### src/rtl/riscv_pkg.sv
// riscv_pkg: shared format codes, ALU op codes, opcodes and decoded-request record
package riscv_pkg;
  typedef enum logic [2:0] {
    FMT_R, FMT_I, FMT_LOAD, FMT_STORE, FMT_BRANCH, FMT_LUI, FMT_JAL, FMT_ILL
  } fmt_e;
  localparam logic [3:0] ALU_ADD  = 4'd0;
  localparam logic [3:0] ALU_SLL  = 4'd1;
  localparam logic [3:0] ALU_SLT  = 4'd2;
  localparam logic [3:0] ALU_SLTU = 4'd3;
  localparam logic [3:0] ALU_XOR  = 4'd4;
  localparam logic [3:0] ALU_SRL  = 4'd5;
  localparam logic [3:0] ALU_SRA  = 4'd6;
  localparam logic [3:0] ALU_OR   = 4'd7;
  localparam logic [3:0] ALU_AND  = 4'd8;
  localparam logic [3:0] ALU_SUB  = 4'd9;
  localparam logic [3:0] ALU_LUI  = 4'd10;
  localparam logic [6:0] OP_R      = 7'b0110011;
  localparam logic [6:0] OP_IMM    = 7'b0010011;
  localparam logic [6:0] OP_LOAD   = 7'b0000011;
  localparam logic [6:0] OP_STORE  = 7'b0100011;
  localparam logic [6:0] OP_BRANCH = 7'b1100011;
  localparam logic [6:0] OP_LUI    = 7'b0110111;
  localparam logic [6:0] OP_JAL    = 7'b1101111;
  localparam logic [31:0] NOP = 32'h0000_0013;
  // Register-side fields of the word plus the immediate still to be packed
  typedef struct packed {
    logic [2:0]  fmt;
    logic [6:0]  funct7;
    logic [4:0]  rs2;
    logic [4:0]  rs1;
    logic [2:0]  funct3;
    logic [4:0]  rd;
    logic [6:0]  opcode;
    logic [31:0] imm;
    logic        illegal;
  } dec_t;
  function automatic logic [2:0] alu_funct3(input logic [3:0] op);
    return op == ALU_SUB ? 3'd0 : op == ALU_SRA ? 3'd5 : op == ALU_OR ? 3'd6 :
           op == ALU_AND ? 3'd7 : op[2:0];
  endfunction
endpackage

### src/rtl/imm_packer.sv
// imm_packer: scatters an immediate into its instruction bit positions for a format
module imm_packer
  import riscv_pkg::*;
(
  input  logic [2:0]  fmt,
  input  logic [31:0] imm,
  output logic [31:0] imm_bits
);
  // Immediate bits land in place; every other bit is zero so the caller can OR in fields
  always_comb begin
    imm_bits = '0;
    case (fmt)
      FMT_I, FMT_LOAD: imm_bits = {imm[11:0], 20'd0};
      FMT_STORE:       imm_bits = {imm[11:5], 13'd0, imm[4:0], 7'd0};
      FMT_BRANCH:      imm_bits = {imm[12], imm[10:5], 13'd0, imm[4:1], imm[11], 7'd0};
      FMT_LUI:         imm_bits = {imm[31:12], 12'd0};
      FMT_JAL:         imm_bits = {imm[20], imm[10:1], imm[11], imm[19:12], 12'd0};
      default:         imm_bits = '0;
    endcase
  end
endmodule

### src/rtl/instr_encoder.sv
// instr_encoder: two-stage pipelined RV32 instruction word encoder with address and error count
module instr_encoder
  import riscv_pkg::*;
(
  input  logic        clk,
  input  logic        reset,
  input  logic        req_valid,
  output logic        req_ready,
  input  logic [2:0]  fmt,
  input  logic [3:0]  alu_op,
  input  logic [2:0]  mask,
  input  logic [2:0]  br_type,
  input  logic [4:0]  rd,
  input  logic [4:0]  rs1,
  input  logic [4:0]  rs2,
  input  logic [31:0] imm,
  output logic        out_valid,
  input  logic        out_ready,
  output logic [31:0] instr,
  output logic [31:0] addr,
  output logic        illegal,
  output logic [7:0]  err_cnt
);
  dec_t        dec, s1_q;
  logic        s1_valid_q, s2_valid_q, illegal_q;
  logic        is_shift, fit12, fit13, fit21, s1_adv, s1_load, s2_load, out_hs;
  logic [31:0] instr_q, instr_d, addr_q, imm_bits;
  logic [7:0]  err_q;

  assign is_shift = alu_op == ALU_SLL || alu_op == ALU_SRL || alu_op == ALU_SRA;
  assign fit12    = &imm[31:11] || ~|imm[31:11];
  assign fit13    = &imm[31:12] || ~|imm[31:12];
  assign fit21    = &imm[31:20] || ~|imm[31:20];
  assign s1_adv   = !s2_valid_q || out_ready;
  assign req_ready = !reset && (!s1_valid_q || s1_adv);
  assign s1_load  = req_valid && req_ready;
  assign s2_load  = s1_valid_q && s1_adv;
  assign out_hs   = s2_valid_q && out_ready;

  assign out_valid = s2_valid_q && !reset;
  assign instr     = reset ? '0 : instr_q;
  assign addr      = reset ? '0 : addr_q;
  assign illegal   = !reset && illegal_q;
  assign err_cnt   = reset ? '0 : err_q;

  // Stage-1 decode: pick opcode/funct fields, zero unused register fields, judge legality
  always_comb begin
    dec = '0;
    dec.fmt = fmt;
    dec.imm = imm;
    dec.illegal = 1'b1;
    case (fmt)
      FMT_R: begin
        dec.opcode  = OP_R;
        dec.rd      = rd;
        dec.rs1     = rs1;
        dec.rs2     = rs2;
        dec.funct3  = alu_funct3(alu_op);
        dec.funct7  = (alu_op == ALU_SUB || alu_op == ALU_SRA) ? 7'h20 : 7'h00;
        dec.illegal = alu_op > ALU_SUB;
      end
      FMT_I: begin
        dec.opcode  = OP_IMM;
        dec.rd      = rd;
        dec.rs1     = rs1;
        dec.funct3  = alu_funct3(alu_op);
        dec.imm     = is_shift ? {20'd0, (alu_op == ALU_SRA) ? 7'h20 : 7'h00, imm[4:0]} : imm;
        dec.illegal = alu_op >= ALU_SUB || (is_shift ? |imm[31:5] : !fit12);
      end
      FMT_LOAD: begin
        dec.opcode  = OP_LOAD;
        dec.rd      = rd;
        dec.rs1     = rs1;
        dec.funct3  = mask;
        dec.illegal = mask inside {3'd3, 3'd6, 3'd7} || !fit12;
      end
      FMT_STORE: begin
        dec.opcode  = OP_STORE;
        dec.rs1     = rs1;
        dec.rs2     = rs2;
        dec.funct3  = mask;
        dec.illegal = mask > 3'd2 || !fit12;
      end
      FMT_BRANCH: begin
        dec.opcode  = OP_BRANCH;
        dec.rs1     = rs1;
        dec.rs2     = rs2;
        dec.funct3  = br_type;
        dec.illegal = br_type inside {3'd2, 3'd3} || !fit13 || imm[0];
      end
      FMT_LUI: begin
        dec.opcode  = OP_LUI;
        dec.rd      = rd;
        dec.illegal = |imm[11:0];
      end
      FMT_JAL: begin
        dec.opcode  = OP_JAL;
        dec.rd      = rd;
        dec.illegal = !fit21 || imm[0];
      end
      default: dec.illegal = 1'b1;
    endcase
  end

  imm_packer u_pack (
    .fmt      (s1_q.fmt),
    .imm      (s1_q.imm),
    .imm_bits (imm_bits)
  );

  assign instr_d = s1_q.illegal ? NOP :
                   imm_bits | {s1_q.funct7, s1_q.rs2, s1_q.rs1, s1_q.funct3, s1_q.rd, s1_q.opcode};

  // Pipeline valids, stage payloads, output address and saturating error counter
  always_ff @(posedge clk) begin
    if (reset) begin
      s1_valid_q <= 1'b0;
      s2_valid_q <= 1'b0;
      s1_q       <= '0;
      instr_q    <= '0;
      illegal_q  <= 1'b0;
      addr_q     <= '0;
      err_q      <= '0;
    end else begin
      s1_valid_q <= s1_load || (s1_valid_q && !s1_adv);
      s2_valid_q <= s2_load || (s2_valid_q && !out_ready);
      if (s1_load) s1_q <= dec;
      if (s2_load) begin
        instr_q   <= instr_d;
        illegal_q <= s1_q.illegal;
      end
      if (out_hs) begin
        addr_q <= addr_q + 32'd4;
        err_q  <= err_q + {7'd0, illegal_q && err_q != 8'hFF};
      end
    end
  end
endmodule

### config.mk
export PLATFORM = asap7
export DESIGN_NAME = instr_encoder
export DESIGN_NICKNAME = d
export VERILOG_FILES = /design/src/rtl/riscv_pkg.sv /design/src/rtl/imm_packer.sv /design/src/rtl/instr_encoder.sv
export SDC_FILE = /design/constraint.sdc
export NUM_CORES = 1
export LEC_CHECK = 0
export BUFFER_PORTS_ARGS = -buffer_cell BUFx2_ASAP7_75t_R
export CAP_MARGIN = 40
export CORE_MARGIN = 0.75
export CORE_UTILIZATION = 58
export CORNER = BC
export CTS_BUF_LIST = BUFx2_ASAP7_75t_R
export DETAILED_ROUTE_END_ITERATION = 7
export PLACE_DENSITY = 0.84
export SLEW_MARGIN = 20
export SYNTH_ARGS = -nofsm -noshare
export SYNTH_HDL_FRONTEND = slang
export SYNTH_SLANG_ARGS = --single-unit
### constraint.sdc
# times in ps, capacitances in fF
create_clock -name clk -period 345 [get_ports clk]
set_clock_uncertainty 10 [all_clocks]
set_input_delay 34.5 -clock clk [delete_from_list [all_inputs] [get_ports clk]]
set_output_delay 34.5 -clock clk [all_outputs]
set_load 1 [all_outputs]
* Word-level counts from Yosys, hierarchy flattened
Cells that the tools add are included.
** Storage, ports and cells
- Output and inout port bits :: 75
- Flip-flop bits (word level) :: 143
- Word-level logic and storage cells :: 117
- Bits of input ports :: 64
** Operators by class
- $add $sub $neg :: 2
- Reductions and logical operators :: 52
- Eq/ne operators :: 24
- Magnitude comparators :: 3
- Bitwise operators :: 1
- Muxes and demuxes :: 20
** Operators with widths (count)
- 2-to-1 mux 32 bit :: 5
- case mux 32 bit (5 select lines) :: 1
- case mux 7 bit (7 select lines) :: 1
- adder 32 x 3 -> 32 bit, second input constant :: 1
- bitwise OR 32 bit :: 1
- OR reduction 27 bit :: 1
- == test 3 bit, second input constant :: 8
- case mux 8 bit (3 select lines) :: 1
- OR reduction 12 bit :: 2
- == test 3 x 2 -> 1 bit, second input constant :: 7
- AND reduction 21 bit :: 1
- OR reduction 21 bit :: 1
- AND reduction 20 bit :: 1
- OR reduction 20 bit :: 1
- 2-to-1 mux 6 bit :: 3
- logical OR 1 bit :: 16
- == test 4 x 3 -> 1 bit, second input constant :: 3
- 2-to-1 mux 3 bit :: 4
- AND reduction 12 bit :: 1
- logical NOT 1 bit :: 11
- 2-to-1 mux 5 bit :: 2
- logical AND 1 bit :: 9
- adder 8 x 1 -> 8 bit :: 1
- == test 4 bit, second input constant :: 2
- 15 further kinds :: 18

* Depth between registers and ports, before layout
Gate-level depths: netlist of the first run.
- Word-level depth :: 7
- Mapped depth :: 8
- Mapped depth without buffers :: 6

* Hierarchy
A second synthesis of the first run with hierarchy kept.
** Unflattened totals
- Cell total of the unflattened synthesis :: 811
- Area total of the unflattened synthesis :: 99.581 sq um
** Modules (own cells, without submodules)
- instr_encoder :: cells each 727, seq. area each 39.074 sq um, times used 1, area an instance 91.941 sq um
- imm_packer :: cells each 84, seq. area each 0.000 sq um, times used 1, area an instance 7.640 sq um

* Least setup slack after synthesis of the first run
OpenSTA, ideal clock, no wires.
- Path type :: reg-to-reg
- Start :: register addr_q[4]
- End :: register addr_q[23]
- Clock period less this slack :: 274.4 ps
- Setup time :: 15.0 ps
- Cell stages (with the launch flop) :: 9
- Path buffers :: 2
- Required time :: 320.0 ps
- Arrival time :: 249.4 ps
- Slack :: 70.6 ps
- Cells stage by stage :: DFFHQNx1 -> OR3x1 -> OR5x1 -> BUFx3 -> OR5x1 -> BUFx6f -> OR4x1 -> XOR2x2 -> AND2x2
** Between the ends
- Longest elaborated chain between the ends :: 1
** RTL lines
- start, declared :: line instr_encoder.sv:27 : logic [31:0] instr_q, instr_d, addr_q, imm_bits;
- start signal, assigned :: line instr_encoder.sv:133 : addr_q <= addr_q + 32'd4;
- adder 32 x 3 -> 32 bit :: line instr_encoder.sv:133
Every way passes these cells.
A chain may end at the register's enable or synchronous reset.

* Worst setup path after layout of the first run
- Start :: register addr_q[4]
- End :: register addr_q[31]
Same word-level chain as after synthesis.

==> flow_summary.yaml, run 1 <==
synthesis:
  syn_area_per_cell_um2: 0.1319
  syn_area_um2: 92.34
  synth_warnings: 1
  async_reset_ff_frac: 0
  ys_seq_area_frac: 0.4200
  synth_cells: 700
  yosys.cell_types.count: 31
  synth_seq_cells: 133
  synth_top_flop_cell: "DFFHQNx1"
critical_path:
  start_kind: "flip-flop"
  critPathMaxFanout: 14
  crit_chain: "OR3x1, OR5x1, OR5x1, OR5x1, XOR2x2, AND2x2"
  path_buf_inv: 0
  cp_data_arrival_time_ps: 320
  end_kind: "flip-flop"
  cpMaxStageDelayCell: "OR5x1"
  cp_top_family: "simple AND/OR/NAND/NOR gates"
  criticalPathCategory: "reg -> reg"
  cpPeakStageDelay_ps: 61
  worstPathRequired_ps: 386
  cpMostUsedCell: "OR5x1"
global_route:
  grt_pass1_vias: 6918
  grt_use_total: 0.1243
  grt_use_m3: 0.2516
  overflow: 0
  grt_start_max_net_pins: 75
  m2_usage: 0.2813
  busiest_layer: "M2"
  use_m4: 0.03900
  grt_pass1_wl_mm: 3.198
placement:
  place_inst: 882
  dpl.hpwl_mm: 1.383
  dpl_cell_area_um2: 101.7
  io_buffers: 136
  gp_congestion: 0.5945
timing:
  fmax_mhz: 3586
  final_max_slew_viol_count: 0
  worstMarginPinSlew_ps: 141.1
  rsz0062_at_grt: "no"
  tns_ps: 0
  period_needed_ps: 278.9
  slew_headroom: 0.5591
  min_period_over_period: 0.8084
  hold_viol_final: 0
  hold-worst-slack_ps: 4.378
  setup_violations: 0
die:
  dieArea_um2: 199.3
  die_y_um: 14.12
  rows: 46
  core_um2: 156.3
  die_w_um: 14.12
  io_pins: 139
  start_util: 0.5909
pwr:
  ir_worst_vdd_v: 0.003291
  power_leakage_nw: 65.16
  power.density_nw_per_um2: 9854
finish:
  post-route-util: 0.7237
  stdcell_count: 1039
  fin_area_um2: 113.1
  diodes: 0
  synthToLayoutAreaGrowth_pct: 22.49
  layout-drive-gt1-share: 0.4108
  layout_common_cells: "BUFx2 (279), DFFHQNx1 (133), NOR2x1 (88)"
  final_net_count: 998
  final_common_cell: "BUFx2"
clock_network:
  clk_latency_ps: 59
  clk_path_buf_depth: 2
  cts_buffers: 17
  path_clk_slew_ps: 24
  cts_tree: "done"
  cts-root-buf: "BUFx2"
  htreeDepth: 4
  clock_sinks: 133
detailed_routing:
  viasPerCell: 7.203
  wl_per_cell_um: 1.964
  vias: 7484
  drc_errors: 0
  ant_nets: 0
  wl_mm: 2.041
  drt_iter0_drc: 219
  drt_pre_antenna_iters: 4
run:
  maxCapViolCount: 0
worst_hold_path:
  hp-class: "in -> reg"
run_status:
  status: "completed"
final timing paths:
kind,start,end,slack (ps),cells after the start
worst min-delay path,imm[20],s1_q[21],4,4
worst min register to register,s1_q[35],instr_q[2],30,2
worst max register to register,addr_q[4],addr_q[31],66,6
worst max-delay path,addr_q[4],addr_q[31],66,6
per-layer routing:
metal	wire, um	share of wire
M7	0	0
M6	0	0
M5	72	0.035
M4	249	0.12
M3	1004	0.49
M2	714	0.35
kinds of logic after synthesis:
kind of cell	count (synthesis)	share of synthesized area
compound gates	181	0.2258
other cells	1	0.0004737
flops	133	0.4200
xor+xnor	20	0.03474
buf+inv	114	0.07137
simple gates	251	0.2476
power by group:
group / internal [mW] / switching [mW]
clock network: 0.0885 / 0.216
registers: 0.608 / 0.0231
logic: 0.0895 / 0.0891
total: 0.786 / 0.328
cell usage after synthesis (6+ instances only):
master / n / area, um2
AO22x1: 27 / 3.543
NOR2x1: 88 / 7.698
AO32x1: 46 / 5.365
DFFHQNx1: 133 / 38.78
AND3x1: 34 / 2.974
OR3x1: 27 / 2.362
BUFx2: 50 / 3.645
OAI22x1: 6 / 0.8748
AND2x2: 24 / 2.100
OA21x2: 26 / 2.654
OR4x1: 23 / 2.347
AO21x1: 26 / 2.274
OAI21x1: 34 / 3.966
OR2x2: 11 / 0.9623
NAND2x1: 24 / 2.100
OR5x1: 10 / 1.166
INVx1: 62 / 2.712
XOR2x2: 16 / 2.566
OA211x2: 7 / 0.8165
AND4x1: 7 / 0.7144
cell type report:
type                       instances  area [um2]
tap                               92       2.683
sequential                       133       38.78
fill                             771       43.17
timing repair buffer             266       19.65
clock buffer                      19       1.385
multi-input combinational        452       46.92
inverter                          62       2.726
clock inverter                    13      0.8602
tie                                2     0.08748
per-stage QoR:
step | setup slack, ps | total power, mW
floorplan | 70.59 | 0.7663
global placement | 71.13 | 0.7953
detailed placement | 66.43 | 0.7985
CTS | 69.29 | 1.108
global route | 62.06 | 1.140
finish | 66.11 | 1.115
state kept, by name, indices dropped and copies added (netlist names):
name and cells:
s1_valid_q 1, addr_q 30, err_q 8, instr_q 31, s2_valid_q 1, s1_q 61
illegal_q 1
worst reg2reg max path, stage by stage, from the launching register on:
cell and delay (ps):
DFFHQNx1 51, OR3x1 27, OR5x1 36, OR5x1 61, OR5x1 47, XOR2x2 27
AND2x2 14
repair_timing:
item	CTS	global route
gates resized for setup	0	0
hold endpoints to repair	53	14
hold buffers	111	14
setup buffers	0	0
No activity file was read; power rests on OpenSTA's default activity.
==> inputs of run 2 (changes only) <==
--- a/config.mk
+++ b/config.mk
@@ -5,14 +5,15 @@
 export SDC_FILE = /design/constraint.sdc
 export NUM_CORES = 1
 export LEC_CHECK = 0
+export ABC_AREA = 1
 export BUFFER_PORTS_ARGS = -buffer_cell BUFx2_ASAP7_75t_R
 export CAP_MARGIN = 40
 export CORE_MARGIN = 0.75
-export CORE_UTILIZATION = 58
+export CORE_UTILIZATION = 53
 export CORNER = BC
 export CTS_BUF_LIST = BUFx2_ASAP7_75t_R
 export DETAILED_ROUTE_END_ITERATION = 7
-export PLACE_DENSITY = 0.84
+export PLACE_DENSITY = 0.8
 export SLEW_MARGIN = 20
 export SYNTH_ARGS = -nofsm -noshare
 export SYNTH_HDL_FRONTEND = slang
==> constraint.sdc (replaced) <==
# times in ps, capacitances in fF
create_clock -name clk -period 240 [get_ports clk]
set_clock_uncertainty 10 [all_clocks]
set_input_delay 24 -clock clk [delete_from_list [all_inputs] [get_ports clk]]
set_output_delay 24 -clock clk [all_outputs]
set_load 1 [all_outputs]
==> flow_summary.yaml, run 2 <==
clock_network:
  postCtsSetupBuffers: 0
  clock_sinks: 133
  path_clk_slew_ps: 30
  cts-root-buf: "BUFx2"
  cts_tree: "done"
  cts_buffers: 17
  htreeDepth: 4
  clk_latency_ps: 63
  clk_path_buf_depth: 2
finish:
  largest_reg_flops: 61
  reg_top3: "s1_q: 61 flops, instr_q: 31 flops, addr_q: 30 flops"
  layout-drive-gt1-share: 0.3988
  fillerInstances: 820
  regMostFlops: "s1_q"
  final_net_count: 1202
  synthToLayoutAreaGrowth_pct: 27.85
  layout_common_cells: "BUFx2 (346), INVx1 (135), DFFHQNx1 (133)"
  final_common_cell: "BUFx2"
  diodes: 0
synthesis:
  yosys.area.top_type: "DFFHQNx1"
  syn_area_per_cell_um2: 0.1227
  synth_warnings: 1
  ys_seq_area_frac: 0.3856
  synth_area_leaders: "DFFHQNx1 (39%), NOR2x1 (11%), AO32x1 (9.2%)"
  synth_common_cells: "INVx1 (135), DFFHQNx1 (133), NOR2x1 (129), AO32x1 (79), BUFx2 (45)"
  synth_seq_cells: 133
  syn_area_um2: 100.6
  synth_top_flop_cell: "DFFHQNx1"
  synth_cells: 820
  async_reset_ff_frac: 0
  yosysMostFrequentCell: "INVx1"
  yosys.cell_types.count: 41
  yosys.area.top_type_share: 0.3856
die:
  dieArea_um2: 233.3
  start_util: 0.5432
  die_w_um: 15.28
  io_pins: 139
  rows: 50
  core_um2: 185.2
  die_y_um: 15.28
detailed_routing:
  drc_errors: 0
  drt_iter0_drc: 262
  viasPerCell: 7.105
  wl_per_cell_um: 2.041
  ant_nets: 0
  vias: 8888
  drt_pre_antenna_iters: 4
  wl_mm: 2.553
timing:
  min_period_over_period: 0.9721
  final_max_slew_viol_count: 0
  rsz0062_at_grt: "no"
  fmax_mhz: 4286
  worstMarginPinSlew_ps: 96.59
  setup_violations: 0
  tns_ps: 0
  hold_viol_final: 0
  slew_headroom: 0.6982
  period_needed_ps: 233.3
  fin_ws_ps: 6.701
  hold-worst-slack_ps: 3.383
global_route:
  grt_pass1_wl_mm: 3.935
  grt_use_total: 0.1323
  grt_pass1_vias: 8305
  overflow: 0
  grt_start_max_net_pins: 94
critical_path:
  criticalPathCategory: "reg -> reg"
  cp_data_arrival_time_ps: 285
  start_kind: "flip-flop"
  end_kind: "flip-flop"
  critPathMaxFanout: 49
  worstPathRequired_ps: 292
  r2r_cells: 8
pwr:
  power_leakage_nw: 75.51
  ir_worst_vdd_v: 0.006153
  power.density_nw_per_um2: 13110
run_status:
  status: "completed"
run:
  maxCapViolCount: 0
placement:
  gp_congestion: 0.5624
  io_buffers: 136
  dp_slack_ps: 20.36
  dpl.hpwl_mm: 1.554
worst_hold_path:
  hp-class: "in -> reg"
  hold_depth: 5
[run 2: cell count changes in the layout (fill, tap and decap cells not counted), moves of 13 or more]
| cell | before | now |
|---|---|---|
| NOR2x1 | 88 | 129 |
| AOI21x1 | 4 | 28 |
| XOR2x2 | 16 | 2 |
| BUFx2 | 279 | 346 |
| OR4x1 | 23 | 6 |
| INVx1 | 61 | 135 |
| OAI21x1 | 34 | 15 |
| OR3x1 | 27 | 3 |
| AO21x1 | 26 | 39 |
| AO22x1 | 27 | 7 |
| AO32x1 | 46 | 79 |
[run 2: layout make-up]
type / count / area (um2) / area share
multi-input combinational: 495 / 51.70 / 0.4021
tie: 2 / 0.08748 / 0.0006803
sequential: 133 / 38.78 / 0.3016
clock inverter: 15 / 1.327 / 0.01032
tap: 100 / 2.916 / 0.02268
clock buffer: 17 / 1.239 / 0.009638
inverter: 140 / 6.211 / 0.04830
timing repair buffer: 349 / 26.32 / 0.2047
[run 2: kinds of logic after synthesis]
logic type | synth area share
buf+inv | 0.1005
compound gates | 0.2301
xor+xnor | 0.01348
flops | 0.3856
simple gates | 0.2699
other cells | 0.0004349
[run 2: final timing paths]
path / startpoint / end / slack, ps
hold reg to reg: s1_q[39] / s1_q[39] / 28
hold / removal: imm[10] / s1_q[11] / 3
setup reg to reg: s2_valid_q / s1_q[6] / 7
setup / recovery: s2_valid_q / s1_q[6] / 7
[run 2: repair_timing]
| action | CTS | global route |
|---|---|---|
| resized for setup | 0 | 1 |
| setup endpoints to repair | 0 | 1 |
| hold buffers | 183 | 11 |
| hold endpoints to repair | 76 | 11 |
[run 2: power breakdown]
part           leakage (nW)  switching, mW  internal [mW]  total [mW]
clock                  1.73          0.365          0.139       0.504
sequential             21.7         0.0165          0.869       0.886
combinational          52.0          0.153          0.142       0.295
total                  75.5          0.535           1.15        1.69
[run 2: critical path, stage by stage, from the launching register on]
cell      delay (ps)
DFFHQNx1          48
BUFx3             20
NOR2x2            13
NAND2x2           13
AND3x4            27
NOR2x1            11
BUFx6f            24
AO32x1            36
BUFx2             15
[run 2: layer usage]
layer  routed length (um)  share of wire  up-vias  track usage
M1                      -              -     3410            -
M2                    823           0.32     4571       0.2796
M3                   1286           0.50      767       0.2781
M4                    313           0.12      138      0.04292
M5                    127          0.050        2      0.04277
M6                      2        0.00078        0            0
M7                      0              0        -            0
[run 2: metrics by stage]
stage          utilization  power, mW  area [um2]  instances
5_1_grt             0.6944      1.719       128.6       1251
6_report            0.6944      1.685       128.6       1251
3_3_place_gp        0.6039      1.126       111.8       1025
3_5_place_dp        0.6039      1.127       111.8       1025
4_1_cts             0.6898      1.662       127.7       1240
2_1_floorplan            -      1.073       100.6        821
==> inputs of run 3 (changes only) <==
--- a/config.mk
+++ b/config.mk
@@ -13,7 +13,7 @@
 export CORNER = BC
 export CTS_BUF_LIST = BUFx2_ASAP7_75t_R
 export DETAILED_ROUTE_END_ITERATION = 7
-export PLACE_DENSITY = 0.8
+export PLACE_DENSITY = 0.85
 export SLEW_MARGIN = 20
 export SYNTH_ARGS = -nofsm -noshare
 export SYNTH_HDL_FRONTEND = slang
==> flow_summary.yaml, run 3 (same netlist as run 2, synthesis figures left out) <==
detailed_routing:
  wl_mm: 2.738
  vias: 9190
  drt_iter0_drc: 215
  drc_errors: 0
  ant_nets: 0
  drt_pre_antenna_iters: 4
  wl_per_cell_um: 2.159
  viasPerCell: 7.248
timing:
  worstMarginPinSlew_ps: 104.5
  slew_headroom: 0.6736
  hold_viol_final: 0
  final_max_slew_viol_count: 0
  hold-worst-slack_ps: 1.266
  setup_violations: 0
  fmax_mhz: 4347
  min_period_over_period: 0.9584
  rsz0062_at_grt: "no"
  tns_ps: 0
  period_needed_ps: 230.0
clock_network:
  htreeDepth: 4
  cts_tree: "done"
  clk_latency_ps: 65
  clock_sinks: 133
  cts-root-buf: "BUFx2"
  cts_buffers: 17
  postCtsSetupBuffers: 0
  path_clk_slew_ps: 33
  clk_path_buf_depth: 2
critical_path:
  worstPathRequired_ps: 206
  crit_chain: "NOR2x2, NAND2x2, AND2x2, BUFx2"
  cp_data_arrival_time_ps: 196
  criticalPathCategory: "reg -> out"
  r2r_start: "addr_q[2]"
  start_kind: "flip-flop"
  reg2reg_setup_slack_ps: 13
  critPathMaxFanout: 11
  cpPeakStageDelay_ps: 55
  r2r_cells: 9
  reg2reg_to: "addr_q[22]"
  cpMaxStageDelayCell: "DFFHQNx2"
  end_kind: "primary output"
worst_hold_path:
  hold_depth: 4
  hp-class: "in -> reg"
  holdCritStartpoint: "reset"
  holdPathEnd: "addr_q[29]"
finish:
  reg_top3: "s1_q: 61 flops, instr_q: 31 flops, addr_q: 30 flops"
  synthToLayoutAreaGrowth_pct: 31.01
  final_common_cell: "BUFx2"
  final_net_count: 1219
  layout_common_cells: "BUFx2 (360), INVx1 (135), DFFHQNx1 (132)"
  largest_reg_flops: 61
  diodes: 0
  fillerInstances: 764
  regMostFlops: "s1_q"
  layout-drive-gt1-share: 0.4084
die:
  core_um2: 185.2
  dieArea_um2: 233.3
  die_y_um: 15.28
  rows: 50
  start_util: 0.5432
  io_pins: 139
  die_w_um: 15.28
pwr:
  switchingPower_uw: 583.1
  clockPowerShare: 0.323
  combPwrFrac: 0.171
  power_frac_seq: 0.505
  power_leakage_nw: 76.41
  power.density_nw_per_um2: 13330
  intPower_mw: 1.174
  p_sw_frac: 0.3319
  ir_worst_vdd_v: 0.005768
placement:
  dpl.hpwl_mm: 1.585
  io_buffers: 136
  gp_congestion: 0.5697
run_status:
  status: "completed"
run:
  maxCapViolCount: 0
global_route:
  overflow: 0
  grt_start_max_net_pins: 61
  grt_pass1_vias: 8651
  grt_use_total: 0.1444
  grt_pass1_wl_mm: 4.219
==> run 3: cell types whose count changed in the layout (fill, tap and decap cells not counted), moves of 2 or more <==
cell and delta:
BUFx2 +14, INVx4 -2, INVx5 -4, CKINVDCx5p33 +5, CKINVDCx6p67 +4, INVx2 -2, BUFx3 +3
==> run 3: worst max-delay path: cells and delay by family (launching register included) <==
kind	cells	cell delay (ps)
AND/OR/NAND/NOR	3	57
buffers and inverters	1	19
flip-flops	1	55
==> run 3: what timing repair did <==
action / 4_1_cts / 5_1_grt
hold endpoints to repair: 76 / 8
endpoints found under the setup margin: 0 / 1
resized for setup: 0 / 1
hold buffers: 202 / 6
==> run 3: cell type report <==
type | count | area [um2] | share of cell area
multi-input cells | 495 | 51.64 | 0.3919
inverters | 140 | 6.211 | 0.04714
flip-flops and latches | 133 | 38.80 | 0.2945
well taps | 100 | 2.916 | 0.02213
clock buffers | 17 | 1.239 | 0.009406
clock inverters | 15 | 3.558 | 0.02700
repair buffers | 366 | 27.31 | 0.2073
tie cells | 2 | 0.08748 | 0.0006639
==> run 3: worst max path at each step <==
stage	to	slack, ps	from	depth (start not counted)
final	req_ready	10	s2_valid_q	4
after global routing	req_ready	2	s2_valid_q	4
after CTS	req_ready	5	s2_valid_q	4
after detailed placement	addr_q[15]	18	s2_valid_q	8
after global placement	addr_q[15]	23	s2_valid_q	8
after floorplan	addr_q[15]	23	s2_valid_q	8
==> run 3: power by group through the flow <==
stage / sequential [mW] / clock, mW / combinational [mW]
floorplan: 0.915 / 0 / 0.158
global placement: 0.917 / 0 / 0.207
detailed placement: 0.917 / 0 / 0.209
CTS: 0.885 / 0.557 / 0.285
global route: 0.889 / 0.593 / 0.310
finish: 0.888 / 0.568 / 0.301
==> run 3: routing by layer <==
metal | routed length (um) | track usage | vias to the layer above
M3 | 1420 | 0.3173 | 901
M5 | 150 | 0.05247 | 3
M4 | 374 | 0.04258 | 161
M6 | 3 | 0 | 0
M2 | 790 | 0.2875 | 4681
M1 | - | - | 3444
M7 | 0 | 0 | -
==> run 3: per-stage QoR <==
step	cell area, um2	util	instances	total power, mW	worst slack, ps
floorplan	100.6	-	821	1.073	23.32
global placement	111.8	0.6037	1028	1.124	22.56
detailed placement	111.8	0.6037	1028	1.126	18.33
CTS	131.3	0.7091	1262	1.728	5.378
global route	131.8	0.7116	1268	1.792	1.977
finish	131.8	0.7116	1268	1.757	9.974
